**src/rtl/reg_writeback_ctrl_if.sv**
```systemverilog
// reg_writeback_ctrl_if
//   Bundles the execute-side, issue-side and register-file-side signals of the
//   write-back controller.
//   master : drives ALU / long-latency results, issue info and check addresses
//            (the execute/issue side, or a testbench).
//   slave  : the write-back controller itself; returns LL_READY, HAZ_A/HAZ_B
//            and the registered register-file write port WE/ADD_D/REG_D.
interface reg_writeback_ctrl_if;
  logic        ALU_WE;
  logic [4:0]  ALU_RD;
  logic [31:0] ALU_DATA;
  logic        LL_VALID;
  logic [4:0]  LL_RD;
  logic [31:0] LL_DATA;
  logic        LL_READY;
  logic        ISS_VALID;
  logic [4:0]  ISS_RD;
  logic [4:0]  CHK_A;
  logic [4:0]  CHK_B;
  logic        HAZ_A;
  logic        HAZ_B;
  logic        WE;
  logic [4:0]  ADD_D;
  logic [31:0] REG_D;

  modport master (
    output ALU_WE, ALU_RD, ALU_DATA, LL_VALID, LL_RD, LL_DATA,
           ISS_VALID, ISS_RD, CHK_A, CHK_B,
    input  LL_READY, HAZ_A, HAZ_B, WE, ADD_D, REG_D
  );

  modport slave (
    input  ALU_WE, ALU_RD, ALU_DATA, LL_VALID, LL_RD, LL_DATA,
           ISS_VALID, ISS_RD, CHK_A, CHK_B,
    output LL_READY, HAZ_A, HAZ_B, WE, ADD_D, REG_D
  );
endinterface

```
**src/rtl/reg_writeback_ctrl.sv**
```systemverilog
// reg_writeback_ctrl
//   Owns the single write port of the 32x32 register file. ALU results take
//   the write slot directly; long-latency results queue in a DEPTH-entry FIFO
//   and drain whenever the ALU does not claim the slot. A pending-write
//   scoreboard plus the in-flight write drives the RAW hazard outputs.
// Ports:
//   CLK  - clock, rising edge
//   RST  - asynchronous active-high reset
//   bus  - slave side of reg_writeback_ctrl_if (results in, LL_READY,
//          HAZ_A/HAZ_B, registered WE/ADD_D/REG_D out)
module reg_writeback_ctrl #(
  parameter int DEPTH = 2
) (
  input  logic               CLK,
  input  logic               RST,
  reg_writeback_ctrl_if.slave bus
);
  localparam int PW = (DEPTH > 1) ? $clog2(DEPTH) : 1;

  logic [DEPTH-1:0][4:0]  buf_rd_q, buf_rd_d;
  logic [DEPTH-1:0][31:0] buf_data_q, buf_data_d;
  logic [PW-1:0]          wr_ptr_q, wr_ptr_d;
  logic [PW-1:0]          rd_ptr_q, rd_ptr_d;
  logic [PW:0]            cnt_q, cnt_d;
  logic [31:0]            pend_q, pend_d;
  logic                   we_q, we_d;
  logic [4:0]             add_q, add_d;
  logic [31:0]            reg_q, reg_d;

  logic alu_wr, ll_ready, push, pop;

  // Writes to x0 never occupy the slot, so the buffer can drain that cycle.
  assign alu_wr   = bus.ALU_WE && (bus.ALU_RD != 5'd0);
  // Depends on state only: a full buffer refuses even when it pops.
  assign ll_ready = cnt_q < (PW+1)'(DEPTH);
  assign pop      = !alu_wr && (cnt_q != '0);
  // x0 results are accepted but dropped.
  assign push     = bus.LL_VALID && ll_ready && (bus.LL_RD != 5'd0);

  always_comb begin
    buf_rd_d   = buf_rd_q;
    buf_data_d = buf_data_q;
    wr_ptr_d   = wr_ptr_q;
    rd_ptr_d   = rd_ptr_q;
    pend_d     = pend_q;
    we_d       = 1'b0;
    add_d      = add_q;
    reg_d      = reg_q;

    if (alu_wr) begin
      we_d  = 1'b1;
      add_d = bus.ALU_RD;
      reg_d = bus.ALU_DATA;
    end else if (pop) begin
      we_d                     = 1'b1;
      add_d                    = buf_rd_q[rd_ptr_q];
      reg_d                    = buf_data_q[rd_ptr_q];
      rd_ptr_d                 = rd_ptr_q + 1'b1;
      pend_d[buf_rd_q[rd_ptr_q]] = 1'b0;
    end

    if (push) begin
      buf_rd_d[wr_ptr_q]   = bus.LL_RD;
      buf_data_d[wr_ptr_q] = bus.LL_DATA;
      wr_ptr_d             = wr_ptr_q + 1'b1;
    end

    cnt_d = cnt_q + (PW+1)'(push) - (PW+1)'(pop);

    // Set after clear so a same-cycle issue to the popped register wins.
    if (bus.ISS_VALID && (bus.ISS_RD != 5'd0)) pend_d[bus.ISS_RD] = 1'b1;
    pend_d[0] = 1'b0;
  end

  always_ff @(posedge CLK or posedge RST) begin
    if (RST) begin
      buf_rd_q   <= '0;
      buf_data_q <= '0;
      wr_ptr_q   <= '0;
      rd_ptr_q   <= '0;
      cnt_q      <= '0;
      pend_q     <= '0;
      we_q       <= 1'b0;
      add_q      <= 5'd0;
      reg_q      <= 32'd0;
    end else begin
      buf_rd_q   <= buf_rd_d;
      buf_data_q <= buf_data_d;
      wr_ptr_q   <= wr_ptr_d;
      rd_ptr_q   <= rd_ptr_d;
      cnt_q      <= cnt_d;
      pend_q     <= pend_d;
      we_q       <= we_d;
      add_q      <= add_d;
      reg_q      <= reg_d;
    end
  end

  // In-flight term: the file only updates at the next edge, so a read of the
  // register being written this cycle still sees stale data.
  assign bus.HAZ_A    = (bus.CHK_A != 5'd0) &&
                        (pend_q[bus.CHK_A] || (we_q && (add_q == bus.CHK_A)));
  assign bus.HAZ_B    = (bus.CHK_B != 5'd0) &&
                        (pend_q[bus.CHK_B] || (we_q && (add_q == bus.CHK_B)));
  assign bus.LL_READY = ll_ready;
  assign bus.WE       = we_q;
  assign bus.ADD_D    = add_q;
  assign bus.REG_D    = reg_q;
endmodule
```
**src/flat_wrapper.sv**
```systemverilog
// flat-port wrapper written by rule: the top's interface ports become plain ports
module reg_writeback_ctrl_flat 
#(
  parameter int DEPTH = 2
)
  (CLK, RST, bus_ALU_WE, bus_ALU_RD, bus_ALU_DATA, bus_LL_VALID, bus_LL_RD, bus_LL_DATA, bus_ISS_VALID, bus_ISS_RD, bus_CHK_A, bus_CHK_B, bus_LL_READY, bus_HAZ_A, bus_HAZ_B, bus_WE, bus_ADD_D, bus_REG_D);
  reg_writeback_ctrl_if bus_i ();
  input  logic CLK;
  input  logic RST;
  input wire logic [$bits(bus_i.ALU_WE)-1:0] bus_ALU_WE;
  input wire logic [$bits(bus_i.ALU_RD)-1:0] bus_ALU_RD;
  input wire logic [$bits(bus_i.ALU_DATA)-1:0] bus_ALU_DATA;
  input wire logic [$bits(bus_i.LL_VALID)-1:0] bus_LL_VALID;
  input wire logic [$bits(bus_i.LL_RD)-1:0] bus_LL_RD;
  input wire logic [$bits(bus_i.LL_DATA)-1:0] bus_LL_DATA;
  input wire logic [$bits(bus_i.ISS_VALID)-1:0] bus_ISS_VALID;
  input wire logic [$bits(bus_i.ISS_RD)-1:0] bus_ISS_RD;
  input wire logic [$bits(bus_i.CHK_A)-1:0] bus_CHK_A;
  input wire logic [$bits(bus_i.CHK_B)-1:0] bus_CHK_B;
  output wire logic [$bits(bus_i.LL_READY)-1:0] bus_LL_READY;
  output wire logic [$bits(bus_i.HAZ_A)-1:0] bus_HAZ_A;
  output wire logic [$bits(bus_i.HAZ_B)-1:0] bus_HAZ_B;
  output wire logic [$bits(bus_i.WE)-1:0] bus_WE;
  output wire logic [$bits(bus_i.ADD_D)-1:0] bus_ADD_D;
  output wire logic [$bits(bus_i.REG_D)-1:0] bus_REG_D;
  assign bus_i.ALU_WE = bus_ALU_WE;
  assign bus_i.ALU_RD = bus_ALU_RD;
  assign bus_i.ALU_DATA = bus_ALU_DATA;
  assign bus_i.LL_VALID = bus_LL_VALID;
  assign bus_i.LL_RD = bus_LL_RD;
  assign bus_i.LL_DATA = bus_LL_DATA;
  assign bus_i.ISS_VALID = bus_ISS_VALID;
  assign bus_i.ISS_RD = bus_ISS_RD;
  assign bus_i.CHK_A = bus_CHK_A;
  assign bus_i.CHK_B = bus_CHK_B;
  assign bus_LL_READY = bus_i.LL_READY;
  assign bus_HAZ_A = bus_i.HAZ_A;
  assign bus_HAZ_B = bus_i.HAZ_B;
  assign bus_WE = bus_i.WE;
  assign bus_ADD_D = bus_i.ADD_D;
  assign bus_REG_D = bus_i.REG_D;
  reg_writeback_ctrl #(.DEPTH(DEPTH)) u_core (.CLK(CLK), .RST(RST), .bus(bus_i));
endmodule
```
**config.mk**
```make
export PLATFORM = asap7
export DESIGN_NAME = reg_writeback_ctrl_flat
export DESIGN_NICKNAME = d
export VERILOG_FILES = /design/src/rtl/reg_writeback_ctrl_if.sv /design/src/rtl/reg_writeback_ctrl.sv /design/src/flat_wrapper.sv
export SDC_FILE = /design/constraint.sdc
export NUM_CORES = 1
export LEC_CHECK = 0
export ABC_AREA = 1
export BUFFER_PORTS_ARGS = -buffer_cell BUFx2_ASAP7_75t_R
export CORE_MARGIN = 0.75
export CORE_UTILIZATION = 63
export CORNER = WC
export DETAILED_ROUTE_END_ITERATION = 7
export GPL_TIMING_DRIVEN = 0
export PLACE_DENSITY = 0.85
export SETUP_SLACK_MARGIN = 10.0
export SYNTH_ARGS = -nofsm -noshare
export SYNTH_HDL_FRONTEND = slang
export SYNTH_SLANG_ARGS = --single-unit
```
**constraint.sdc**
```tcl
# times in ps, capacitances in fF
create_clock -name CLK -period 1850 [get_ports CLK]
set_input_delay 185 -clock CLK [delete_from_list [all_inputs] [get_ports CLK]]
set_output_delay 185 -clock CLK [all_outputs]
set_load 1 [all_outputs]
```
# Word level (Yosys, flattened, before mapping)
# Index checks and enable logic that the tools add are counted.
dict set report word_totals {
  regBits 147
  wordCells 81
}
dict set report op_classes {
  eq_ne 2
  magnitude_cmp 10
  n_reduce_logical 23
  n_mux 27
  n_bitwise 4
  n_addsub 4
}
# operator n
set op_table {}
lappend op_table {{32-bit two-way mux} 8}
lappend op_table {{64-bit bitwise mux} 1}
lappend op_table {{32-bit bitwise AND} 1}
lappend op_table {{32-bit demux with 1-bit select} 1}
lappend op_table {{32-bit inverter} 1}
lappend op_table {{32-bit bitwise OR} 1}
lappend op_table {{5-bit two-way mux} 5}
lappend op_table {{5-bit nonzero test} 5}
lappend op_table {{5-bit by 6-bit less-than comparator with 1-bit output, second input constant} 4}
lappend op_table {{1-bit logical AND} 12}
lappend op_table {{1-bit binary-select mux with 5-bit select} 2}
lappend op_table {{10-bit bitwise mux} 1}
lappend op_table {{1-bit demux with 5-bit select} 2}
lappend op_table {{5-bit equality test} 2}
lappend op_table {{5-bit by 1-bit greater-or-equal comparator with 1-bit output, second input constant} 2}
lappend op_table {{1-bit two-way mux} 6}
lappend op_table {{5-bit demux with 1-bit select} 1}
lappend op_table {{1-bit by 2-bit less-than comparator with 1-bit output, second input constant} 2}
lappend op_table {{2-bit nonzero test} 2}
lappend op_table {{1-bit adder, second input constant} 2}
lappend op_table {{2-bit by 1-bit adder with 2-bit output} 1}
lappend op_table {{1-bit logical OR} 2}
lappend op_table {{2-bit less-than comparator, second input constant} 1}
lappend op_table {{2-bit AND reduction} 1}
lappend op_table {{other kinds (4)} 4}

# Depth between registers and ports, before layout
# Gate-level depths: netlist (run 1).
dict set report depth {
  depth_word 12
  mapped_depth 9
  mapped_depth_nobuf 9
}

# Worst setup path after synthesis (run 1)
# OpenSTA, ideal clock, no wires.
dict set report synth_path {
  path_type {in2out}
  start {input bus_CHK_B[1]}
  end {output bus_HAZ_B}
  stages 8
  slack_ps 1228.1
  arrival_time_ps 436.9
  cell_sequence {BUFx3 -> INVx1 -> NAND2x1 -> OAI22x1 -> OAI21x1 -> OAI21x1 -> OAI21x1 -> AOI21x1}
}
dict set report synth_via {
  elab_chain_cells 4
  word_cells_on_any_way 7
  classes_between {eq/ne (1); mux (2); reduce/logical (4)}
}
# item line
set synth_rtl {}
lappend synth_rtl {{from (decl)} flat_wrapper.sv:19} ;# input wire logic [$bits(bus_i.CHK_B)-1:0] bus_CHK_B;
lappend synth_rtl {{1-bit binary-select mux with 5-bit select / 5-bit equality test (equally long branches)} reg_writeback_ctrl.sv:104} ;# (pend_q[bus.CHK_B] || (we_q && (add_q == bus.CHK_B)));
lappend synth_rtl {{1-bit two-way mux (implied by the code) / 1-bit logical AND (equally long branches)} reg_writeback_ctrl.sv:104}
lappend synth_rtl {{1-bit logical OR} reg_writeback_ctrl.sv:104}
lappend synth_rtl {{1-bit logical AND (*)} reg_writeback_ctrl.sv:103} ;# assign bus.HAZ_B = (bus.CHK_B != 5'd0) &&
lappend synth_rtl {{to (decl)} flat_wrapper.sv:22} ;# output wire logic [$bits(bus_i.HAZ_B)-1:0] bus_HAZ_B;
# Mark *: on every way between the ends. The rest lies on a longest branch, timed or not. The select of a mux whose other input is x is not followed.

# Worst setup path in the final report (run 1)
# Ends and elaborated chain as after synthesis.

==> results.cfg, run 1 <==
[outcome]
outcome = finished, final reports clean

[sta]
fmax_mhz = 1460
finClkSkew_ps = 8.51
period_needed_ps = 686
worst_pin_slew_ps = 137
setup_viol = 0
fin_tns_setup_ps = 0
rsz0062_at_grt = false
maxSlewHeadroom = 0.572
hold_viol = 0
maxSlewViolCount = 0
fin_crit_sh = 0.371

[logic_synthesis]
synthDistinctLibCells = 33
syn_inst = 875
synth_comb_area_leader = compound AO/OA/AOI/OAI gates
yosysWarnings = 1
synth.cell_area_um2 = 123
synth_area_leaders = DFFASRHQNx1, NOR2x1, OAI21x1
ys_seq_area_frac = 0.453
yosys.area_share.adder = 0
yosysTopAreaCell = DFFASRHQNx1
synth_compound_area_frac = 0.261
synth_flop_cell = DFFASRHQNx1
synth-xor-area-share = 0.0183
yosysTopAreaCellShare = 0.453
synth-seq-cells = 147
synthArstFlopShare = 1.00
yosys.area_share.simple = 0.187
postSynthAreaPerCell_um2 = 0.141

[placed_design]
port_buffers = 129
place_congestion = 0.571
place_inst = 1255
dp_hpwl_um = 2010

[route]
drc = 0
wire_per_inst_um = 2.03
routed_wl_um = 2610
via_per_inst = 6.97
drt-pass1-iter-count = 4
drt_iter0_markers = 174
num_vias = 8972
detail-route-antenna-nets = 0

[cells_and_area]
final_cell_mix = BUFx2, DFFASRHQNx1, TIEHIx1
n_fill_cell = 1005
final_core_util = 0.775
stdcell_count = 1287
area_growth_pct = 20.9
final_common_cell = BUFx2
final_nets = 1266
diodes = 0
drive_gt1_frac = 0.242

[power_and_ir_drop]
vdd_drop_max_mv = 1.02
p_leak_nw = 1340
p_int_uw = 245
power_switching_uw = 158
p_per_area_mw_per_mm2 = 2720
sequentialPowerShare = 0.380
switching_share = 0.391
power_frac_comb = 0.450
power_frac_clock = 0.170

[floorplanning]
core_area_um2 = 192
die_area_um2 = 239
die_y_um = 15.5
rows = 51
boundaryPins = 135
die_x_um = 15.5
initial_core_util = 0.641

[grt]
grt_max_degree = 42
grt_pass1_vias = 8418
grt.total_usage = 0.135
grt_pass1_wl_um = 4140
grt.overflow.total = 0

[clock_network]
clk_pin_slew_ps = 26
insertion_delay_ps = 126
max-clock-path-buffers = 2
clockRootBuffer = BUFx4
hold_buffers = 0
cts_tree = done
htree_num_levels = 4
cts_resized = 0
postCtsSetupRepairBufs = 0
cts_buffers = 17
cts.sinks = 147

[worst_setup_path]
cp-end-kind = primary output
worstSetupStartpoint = bus_CHK_B[1]
required_ps = 1665
path_class = input pin to primary output
crit_path_start_kind = input pin
critPathCapture = bus_HAZ_B
crit_arrival_ps = 501
r2r_cells = 7
r2r_end = u_core.pend_q[16]$_DFF_PP0_
reg2reg_from = u_core.rd_ptr_q$_DFFE_PP0P_
path_max_fanout = 8
r2r_slack_ps = 1402

[flow_run]
drv_cap = 0

[min_path]
hp-class = input pin to asynchronous set/reset pin
## worst min-delay path by stage
stage	startpoint	slack, ps	end
floorplan	u_core.pend_q[28]$_DFF_PP0_	79	u_core.pend_q[28]$_DFF_PP0_
global placement	u_core.bus.REG_D[20]$_DFFE_PP0P_	82	u_core.bus.REG_D[20]$_DFFE_PP0P_
detailed placement	u_core.bus.REG_D[20]$_DFFE_PP0P_	83	u_core.bus.REG_D[20]$_DFFE_PP0P_
CTS	RST	81	u_core.bus.REG_D[23]$_DFFE_PP0P_
global route	RST	77	u_core.bus.REG_D[22]$_DFFE_PP0P_
finish	RST	80	u_core.bus.REG_D[24]$_DFFE_PP0P_
## Yosys cell counts (6+ instances only)
master         n
DFFASRHQNx1  147
NOR2x1       122
INVx1        112
AO21x1       100
OAI21x1       77
AND3x1        52
NAND2x1       48
OAI22x1       27
AOI22x1       26
BUFx2         24
AO21x2        20
AOI21x1       18
AND2x2        17
BUFx3         13
OA21x2        11
OR3x1         11
XOR2x2         8
AOI211x1       7
BUFx4f         6
INVx2          6
XNOR2x2        6
## flip-flops by register name (all words and copies together), names as in the netlist
signal,count
u_core.bus.REG_D,32
u_core.wr_ptr_q,1
u_core.bus.WE,1
u_core.cnt_q,2
u_core.rd_ptr_q,1
u_core.pend_q,31
u_core.buf_data_q,64
u_core.buf_rd_q,10
u_core.bus.ADD_D,5
## stage by stage
stage	hold slack [ps]	area [um2]	total power, mW	setup slack [ps]
after floorplan	79.0	129	0.299	963
after global placement	81.6	142	0.333	756
after detailed placement	82.6	143	0.335	1166
after CTS	81.3	149	0.404	1166
after global routing	77.3	149	0.418	1139
final	79.5	149	0.405	1164
## routing by layer
metal	global-route usage	wire (um)
M6	0	0
M5	0.0351	86
M2	0.322	903
M7	0	0
M3	0.271	1270
M4	0.0388	347
## critical path, stage by stage
cell and delay (ps):
BUFx3 35, INVx1 50, NAND2x1 68, NOR2x1 33, AOI211x1 29, NOR2x1 25
OAI21x1 22, AOI21x1 18, BUFx2 31
## layout make-up
class | instances | area [um2] | area share
sequential | 147 | 55.7 | 0.375
clock inverter | 13 | 2.27 | 0.0153
multi-input combinational | 561 | 57.4 | 0.386
buffer | 47 | 4.52 | 0.0304
tie | 147 | 6.43 | 0.0432
clock buffer | 19 | 3.72 | 0.0250
timing repair buffer | 132 | 10.4 | 0.0697
inverter | 119 | 5.37 | 0.0361
tap | 102 | 2.97 | 0.0200
## power by group through the flow
stage	logic, mW	clock network [mW]	registers [mW]
global route	0.191	0.0714	0.156
floorplan	0.149	0	0.151
detailed placement	0.181	0	0.155
finish	0.182	0.0690	0.154
CTS	0.182	0.0691	0.153
global placement	0.178	0	0.155
## kinds of logic after synthesis
| family | after synthesis |
|---|---|
| AO/OA/AOI/OAI | 287 |
| XOR/XNOR | 14 |
| AND/OR/NAND/NOR | 260 |
| flip-flops | 147 |
| other | 1 |
| buffers and inverters | 166 |
Power figures use the tool's default switching activity.
==> run 2, diff against run 1 <==
--- a/config.mk
+++ b/config.mk
@@ -8,11 +8,11 @@
 export ABC_AREA = 1
 export BUFFER_PORTS_ARGS = -buffer_cell BUFx2_ASAP7_75t_R
 export CORE_MARGIN = 0.75
-export CORE_UTILIZATION = 63
+export CORE_UTILIZATION = 59
 export CORNER = WC
 export DETAILED_ROUTE_END_ITERATION = 7
 export GPL_TIMING_DRIVEN = 0
-export PLACE_DENSITY = 0.85
+export PLACE_DENSITY = 0.8
 export SETUP_SLACK_MARGIN = 10.0
 export SYNTH_ARGS = -nofsm -noshare
 export SYNTH_HDL_FRONTEND = slang
==> constraint.sdc (replaced) <==
# times in ps, capacitances in fF
create_clock -name CLK -period 680 [get_ports CLK]
set_input_delay 68 -clock CLK [delete_from_list [all_inputs] [get_ports CLK]]
set_output_delay 68 -clock CLK [all_outputs]
set_load 1 [all_outputs]
==> run 2 against run 1 <==
Against the previous run: final cell count increased by 9.4%; clock power increased to 2.7 times the previous value; combinational power rose to 2.8 times the previous value; sequential cell count did not move; cell area increased by 5.3%; hold slack lost 76 ps; highest routed layer unchanged; die area increased by 6.1%; critical path type is now register to primary output.
==> results.cfg, run 2 (same netlist as run 1, synthesis figures left out) <==
[grt]
grt_max_degree = 58
grt.total_usage = 0.138
grt_pass1_vias = 8738
grt_pass1_wl_um = 4400
grt.overflow.total = 0

[cells_and_area]
final_core_util = 0.759
diodes = 0
multi_input_area_um2 = 57.4
n_fill_cell = 1020
largest_register = u_core.buf_data_q
final_cell_mix = BUFx2, DFFASRHQNx1, TIEHIx1
drive_gt1_frac = 0.310
final_nets = 1383
regArea_um2 = 55.7
area_growth_pct = 27.4
largest_reg_flops = 64
final_common_cell = BUFx2

[route]
wl_m3_um = 1400
detail-route-antenna-nets = 0
routed_wl_um = 2800
drc = 0
drt-pass1-iter-count = 4
wl_m4_um = 367
wl_m2_um = 969
num_vias = 9563
wire_per_inst_um = 1.99
drt_iter0_markers = 206
via_per_inst = 6.79

[power_and_ir_drop]
sequentialPowerShare = 0.378
power_mw = 1.11
power_frac_clock = 0.166
p_per_area_mw_per_mm2 = 7070
power_frac_comb = 0.456
switching_share = 0.386
power_switching_uw = 428
p_int_uw = 678
p_leak_nw = 1450
vdd_drop_max_mv = 2.40

[worst_setup_path]
r2r_cells = 8
reg2reg_from = u_core.rd_ptr_q$_DFFE_PP0P_
crit_path_start_kind = register
crit_arrival_ps = 442
path_class = register to primary output
required_ps = 612
r2r_slack_ps = 233
path_max_fanout = 2
worstSetupStartpoint = u_core.pend_q[28]$_DFF_PP0_
critPathCapture = bus_HAZ_B
cp-end-kind = primary output
r2r_end = u_core.pend_q[16]$_DFF_PP0_

[clock_network]
hold_buffers = 103
htree_num_levels = 4
clk_pin_slew_ps = 24
cts_buffers = 17
cts.sinks = 147
cts_resized = 0
cts_tree = done
postCtsSetupRepairBufs = 0
insertion_delay_ps = 127
max-clock-path-buffers = 2
clockRootBuffer = BUFx4

[placed_design]
place_congestion = 0.581
port_buffers = 129
dp_hpwl_um = 2040
pre_cts_slack_ps = 226

[floorplanning]
die_area_um2 = 254
initial_core_util = 0.596
core_area_um2 = 206
rows = 53
die_y_um = 15.9
die_x_um = 15.9
boundaryPins = 135

[sta]
fmax_mhz = 1960
fin_tns_setup_ps = 0
hold_viol = 0
rsz0062_at_grt = false
fin_crit_sh = 0.750
worst_slack_ps = 170
maxSlewViolCount = 0
setup_viol = 0
finClkSkew_ps = 9.18
period_needed_ps = 510
maxSlewHeadroom = 0.590
worst_pin_slew_ps = 131

[min_path]
hp-class = input pin to register

[outcome]
outcome = finished, final reports clean

[flow_run]
drv_cap = 0
run 2: final cells by class:
type	count	area share
buffer	47	0.0289
multi-input combinational	561	0.366
sequential	147	0.356
tie	147	0.0410
clock buffer	23	0.0266
tap	106	0.0197
inverter	119	0.0344
timing repair buffer	249	0.121
clock inverter	9	0.00670
run 2: through the flow:
| step | instance area (um2) | hold WS [ps] | std cells |
|---|---|---|---|
| floorplan | 129 | 73.7 | 1021 |
| global placement | 142 | 81.5 | 1256 |
| detailed placement | 143 | 81.8 | 1258 |
| CTS | 156 | 0.0618 | 1393 |
| global route | 157 | -0.862 | 1408 |
| finish | 157 | 3.25 | 1408 |
run 2: worst min-delay path by stage:
stage,startpoint,to,slack [ps],cells past startpoint
5_1_grt,bus_LL_DATA[1],u_core.buf_data_q[33]$_DFFE_PP0P_,-0.9,3
2_1_floorplan,bus_ALU_DATA[0],u_core.bus.REG_D[0]$_DFFE_PP0P_,74,2
3_3_place_gp,u_core.bus.REG_D[18]$_DFFE_PP0P_,u_core.bus.REG_D[18]$_DFFE_PP0P_,82,1
4_1_cts,bus_LL_DATA[21],u_core.buf_data_q[53]$_DFFE_PP0P_,0.06,3
6_report,bus_ALU_RD[1],u_core.bus.ADD_D[1]$_DFFE_PP0P_,3,4
3_5_place_dp,u_core.bus.REG_D[18]$_DFFE_PP0P_,u_core.bus.REG_D[18]$_DFFE_PP0P_,82,1
run 2: worst max-delay path, cell delays in order, from the launching register on:
cell and delay, ps:
DFFASRHQNx1 109, INVx1 39, AOI21x1 26, OAI21x1 23
OAI21x1 24, NOR2x1 23, OAI21x1 22, AOI21x1 18
BUFx2 32
run 2: metal layers:
layer,GRT usage,up-vias,part of all wire
M7,0,-,0
M6,0,0,0
M5,0.0280,0,0.024
M4,0.0299,77,0.13
M3,0.281,721,0.50
M2,0.340,5196,0.35
M1,-,3569,-
run 2: power groups by stage:
stage / logic [mW] / clock network [mW] / registers, mW
after global placement: 0.484 / 0 / 0.420
after CTS: 0.501 / 0.184 / 0.417
final: 0.505 / 0.183 / 0.418
after detailed placement: 0.491 / 0 / 0.421
after floorplan: 0.403 / 0 / 0.409
after global routing: 0.530 / 0.191 / 0.423
==> run 3, diff against run 2 <==
--- a/config.mk
+++ b/config.mk
@@ -5,14 +5,14 @@
 export SDC_FILE = /design/constraint.sdc
 export NUM_CORES = 1
 export LEC_CHECK = 0
-export ABC_AREA = 1
+export ABC_AREA = 0
 export BUFFER_PORTS_ARGS = -buffer_cell BUFx2_ASAP7_75t_R
 export CORE_MARGIN = 0.75
-export CORE_UTILIZATION = 59
+export CORE_UTILIZATION = 53
 export CORNER = WC
 export DETAILED_ROUTE_END_ITERATION = 7
 export GPL_TIMING_DRIVEN = 0
-export PLACE_DENSITY = 0.8
+export PLACE_DENSITY = 0.76
 export SETUP_SLACK_MARGIN = 10.0
 export SYNTH_ARGS = -nofsm -noshare
 export SYNTH_HDL_FRONTEND = slang
==> constraint.sdc (replaced) <==
# times in ps, capacitances in fF
create_clock -name CLK -period 440 [get_ports CLK]
set_input_delay 44 -clock CLK [delete_from_list [all_inputs] [get_ports CLK]]
set_output_delay 44 -clock CLK [all_outputs]
set_load 1 [all_outputs]
==> run 3 against run 2 <==
Against the previous run: the run now ends with negative setup slack unresolved; sequential power increased by 50%; clock skew decreased by 0.94 ps; global-route usage decreased by 0.84 points; hold slack improved by 1.9 ps; clock power increased by 56%; critical endpoint is now bus_HAZ_A; largest cell class is now sequential cells; largest power group unchanged.
==> results.cfg, run 3 <==
[worst_setup_path]
path_max_fanout = 3
crit_chain = NAND2x1, OA211x2, OR3x1, OA211x2, OR4x1, AND3x2, BUFx3
cpLargestDelayFamily = simple AND/OR/NAND/NOR gates
cp-end-kind = primary output
crit_arrival_ps = 512
path_class = register to primary output
reg2reg_from = u_core.rd_ptr_q$_DFFE_PP0P_
worstSetupStartpoint = u_core.pend_q[7]$_DFF_PP0_
cpMostUsedCell = OA211x2
critical_path.slowest_cell = DFFASRHQNx1
path_buf_inv = 1
crit_path_start_kind = register
required_ps = 396
crit_path_max_incr_delay_ps = 107

[route]
drt-pass1-iter-count = 4
num_vias = 9806
wire_per_inst_um = 1.98
drc = 0
drt_iter0_markers = 228
detail-route-antenna-nets = 0
via_per_inst = 6.88
routed_wl_um = 2830

[grt]
grt_pass1_wl_um = 4480
grt_max_degree = 59
grt.total_usage = 0.130
grt_pass1_vias = 9234
grt.overflow.total = 0

[logic_synthesis]
synth-seq-cells = 147
yosysWarnings = 1
ys_seq_area_frac = 0.469
synth.most_common_cell = DFFASRHQNx1
yosysTopAreaCell = DFFASRHQNx1
postSynthAreaPerCell_um2 = 0.142
synth.cell_area_um2 = 119
yosysTopAreaCellShare = 0.469
synthArstFlopShare = 1.00
synth_flop_cell = DFFASRHQNx1
synth_area_leaders = DFFASRHQNx1, OA21x2, NAND2x1
synthDistinctLibCells = 27
synth_common_cells = DFFASRHQNx1, OA21x2, INVx1, NAND2x1, OA211x2
syn_inst = 838

[cells_and_area]
largest_reg_flops = 64
drive_gt1_frac = 0.485
final_cell_mix = BUFx2, DFFASRHQNx1, TIEHIx1
largest_register = u_core.buf_data_q
stdcell_count = 1426
n_fill_cell = 1131
final_core_util = 0.706
diodes = 0
final_common_cell = BUFx2
final_nets = 1398
area_growth_pct = 32.1

[sta]
maxSlewViolCount = 0
maxSlewHeadroom = 0.343
holdWs_ps = 5.18
setup_viol = 2
rsz0062_at_grt = true
worst_slack_ps = -116
fin_tns_setup_ps = -231
finClkSkew_ps = 8.24
fmax_mhz = 1800
fin_crit_sh = 1.26
hold_viol = 0
period_needed_ps = 556
worst_pin_slew_ps = 210

[clock_network]
cts.sinks = 147
max-clock-path-buffers = 2
cts_buffers = 17
clockRootBuffer = BUFx4
htree_num_levels = 4
insertion_delay_ps = 122
clk_pin_slew_ps = 25
cts_tree = done

[outcome]
outcome = finished with violations
violations = negative setup slack

[floorplanning]
initial_core_util = 0.535
core_area_um2 = 222
die_area_um2 = 271
rows = 55
die_y_um = 16.5
boundaryPins = 135
die_x_um = 16.5

[flow_run]
drv_cap = 0

[power_and_ir_drop]
p_leak_nw = 1500
sequentialPowerShare = 0.358
power_frac_comb = 0.479
vdd_drop_max_mv = 4.66
power_switching_uw = 597
switching_share = 0.341
p_per_area_mw_per_mm2 = 11200
p_int_mw = 1.15
power_frac_clock = 0.163

[placed_design]
place_inst = 1228
place_congestion = 0.576
port_buffers = 132
dp_hpwl_um = 2000

[min_path]
hp-class = input pin to register
min_from = bus_ALU_DATA[20]
[run 3: changes by cell type after synthesis, moves of 27 or more]
cell | before | now
OA21x2 | 11 | 116
OAI21x1 | 77 | 27
AO21x1 | 100 | 46
AND3x1 | 52 | 17
OA211x2 | 0 | 61
OAI22x1 | 27 | 0
AO221x1 | 1 | 32
NOR2x1 | 122 | 11
NAND2x1 | 48 | 102
[run 3: kinds of logic (layout without fill, tap and decap cells)]
family,Yosys count,count (layout),share of synthesized area
and+or+nand+nor,210,210,0.159
DFF,147,147,0.469
buffers and inverters,170,502,0.0798
other,1,147,0.000368
xor gates and xnor gates,13,13,0.0176
AOI/OAI and AO/OA,297,297,0.275
[run 3: area by class of cell]
type                       instances  area [um2]  area share
clock buffer                      21        4.16      0.0265
clock inverter                    10       0.875     0.00558
tap                              110        3.21      0.0204
sequential                       147        55.7       0.355
tie                              147        6.43      0.0410
timing repair buffer             301        22.7       0.145
buffer                            61        5.18      0.0330
multi-input combinational        520        53.7       0.343
inverter                         109        4.86      0.0309
[run 3: path summary, 6_finish.rpt]
kind / depth (start not counted) / slack, ps / to
max: 7 / -116 / bus_HAZ_A
min: 4 / 5 / u_core.bus.REG_D[20]$_DFFE_PP0P_
max reg2reg: 9 / 18 / u_core.bus.ADD_D[0]$_DFFE_PP0P_
min reg2reg: 1 / 92 / u_core.buf_rd_q[9]$_DFFE_PP0P_
max in group asynchronous: 5 / 313 / u_core.pend_q[28]$_DFF_PP0_
min in group asynchronous: 5 / 19 / u_core.buf_rd_q[4]$_DFFE_PP0P_
[run 3: power by group through the flow]
stage / clock, mW / combinational [mW] / sequential [mW]
after floorplan: 0 / 0.651 / 0.617
after global placement: 0 / 0.777 / 0.630
after detailed placement: 0 / 0.785 / 0.631
after CTS: 0.286 / 0.826 / 0.625
after global routing: 0.295 / 0.879 / 0.635
final: 0.285 / 0.840 / 0.627
[run 3: tightest hold or removal path: cells and delay by family]
kind	cells	cell delay, ps
buffers and inverters	3	75
AOI/OAI and AO/OA	1	34
[run 3: per-stage QoR]
stage | setup WS [ps] | total power, mW | instance area [um2]
CTS | -119 | 1.74 | 156
global placement | -68.4 | 1.41 | 138
finish | -116 | 1.75 | 157
floorplan | 30.2 | 1.27 | 125
global route | -132 | 1.81 | 157
detailed placement | -29.5 | 1.42 | 139
[run 3: repair_timing]
action / 4_1_cts / 5_1_grt
endpoints found under the setup margin: 119 / 82
gates resized for setup: 15 / 12
setup buffers: 7 / 0
endpoints found under the hold margin: 176 / 1
pin swaps: 1 / 2
hold buffers: 159 / 1
[run 3: per-layer routing]
layer / vias to the layer above / part of all wire / wire (um) / GRT usage
M1: 3641 / - / - / -
M2: 5354 / 0.33 / 945 / 0.286
M3: 697 / 0.53 / 1510 / 0.290
M4: 114 / 0.10 / 288 / 0.0238
M5: 0 / 0.030 / 86 / 0.0308
M6: 0 / 0 / 0 / 0
M7: - / 0 / 0 / 0
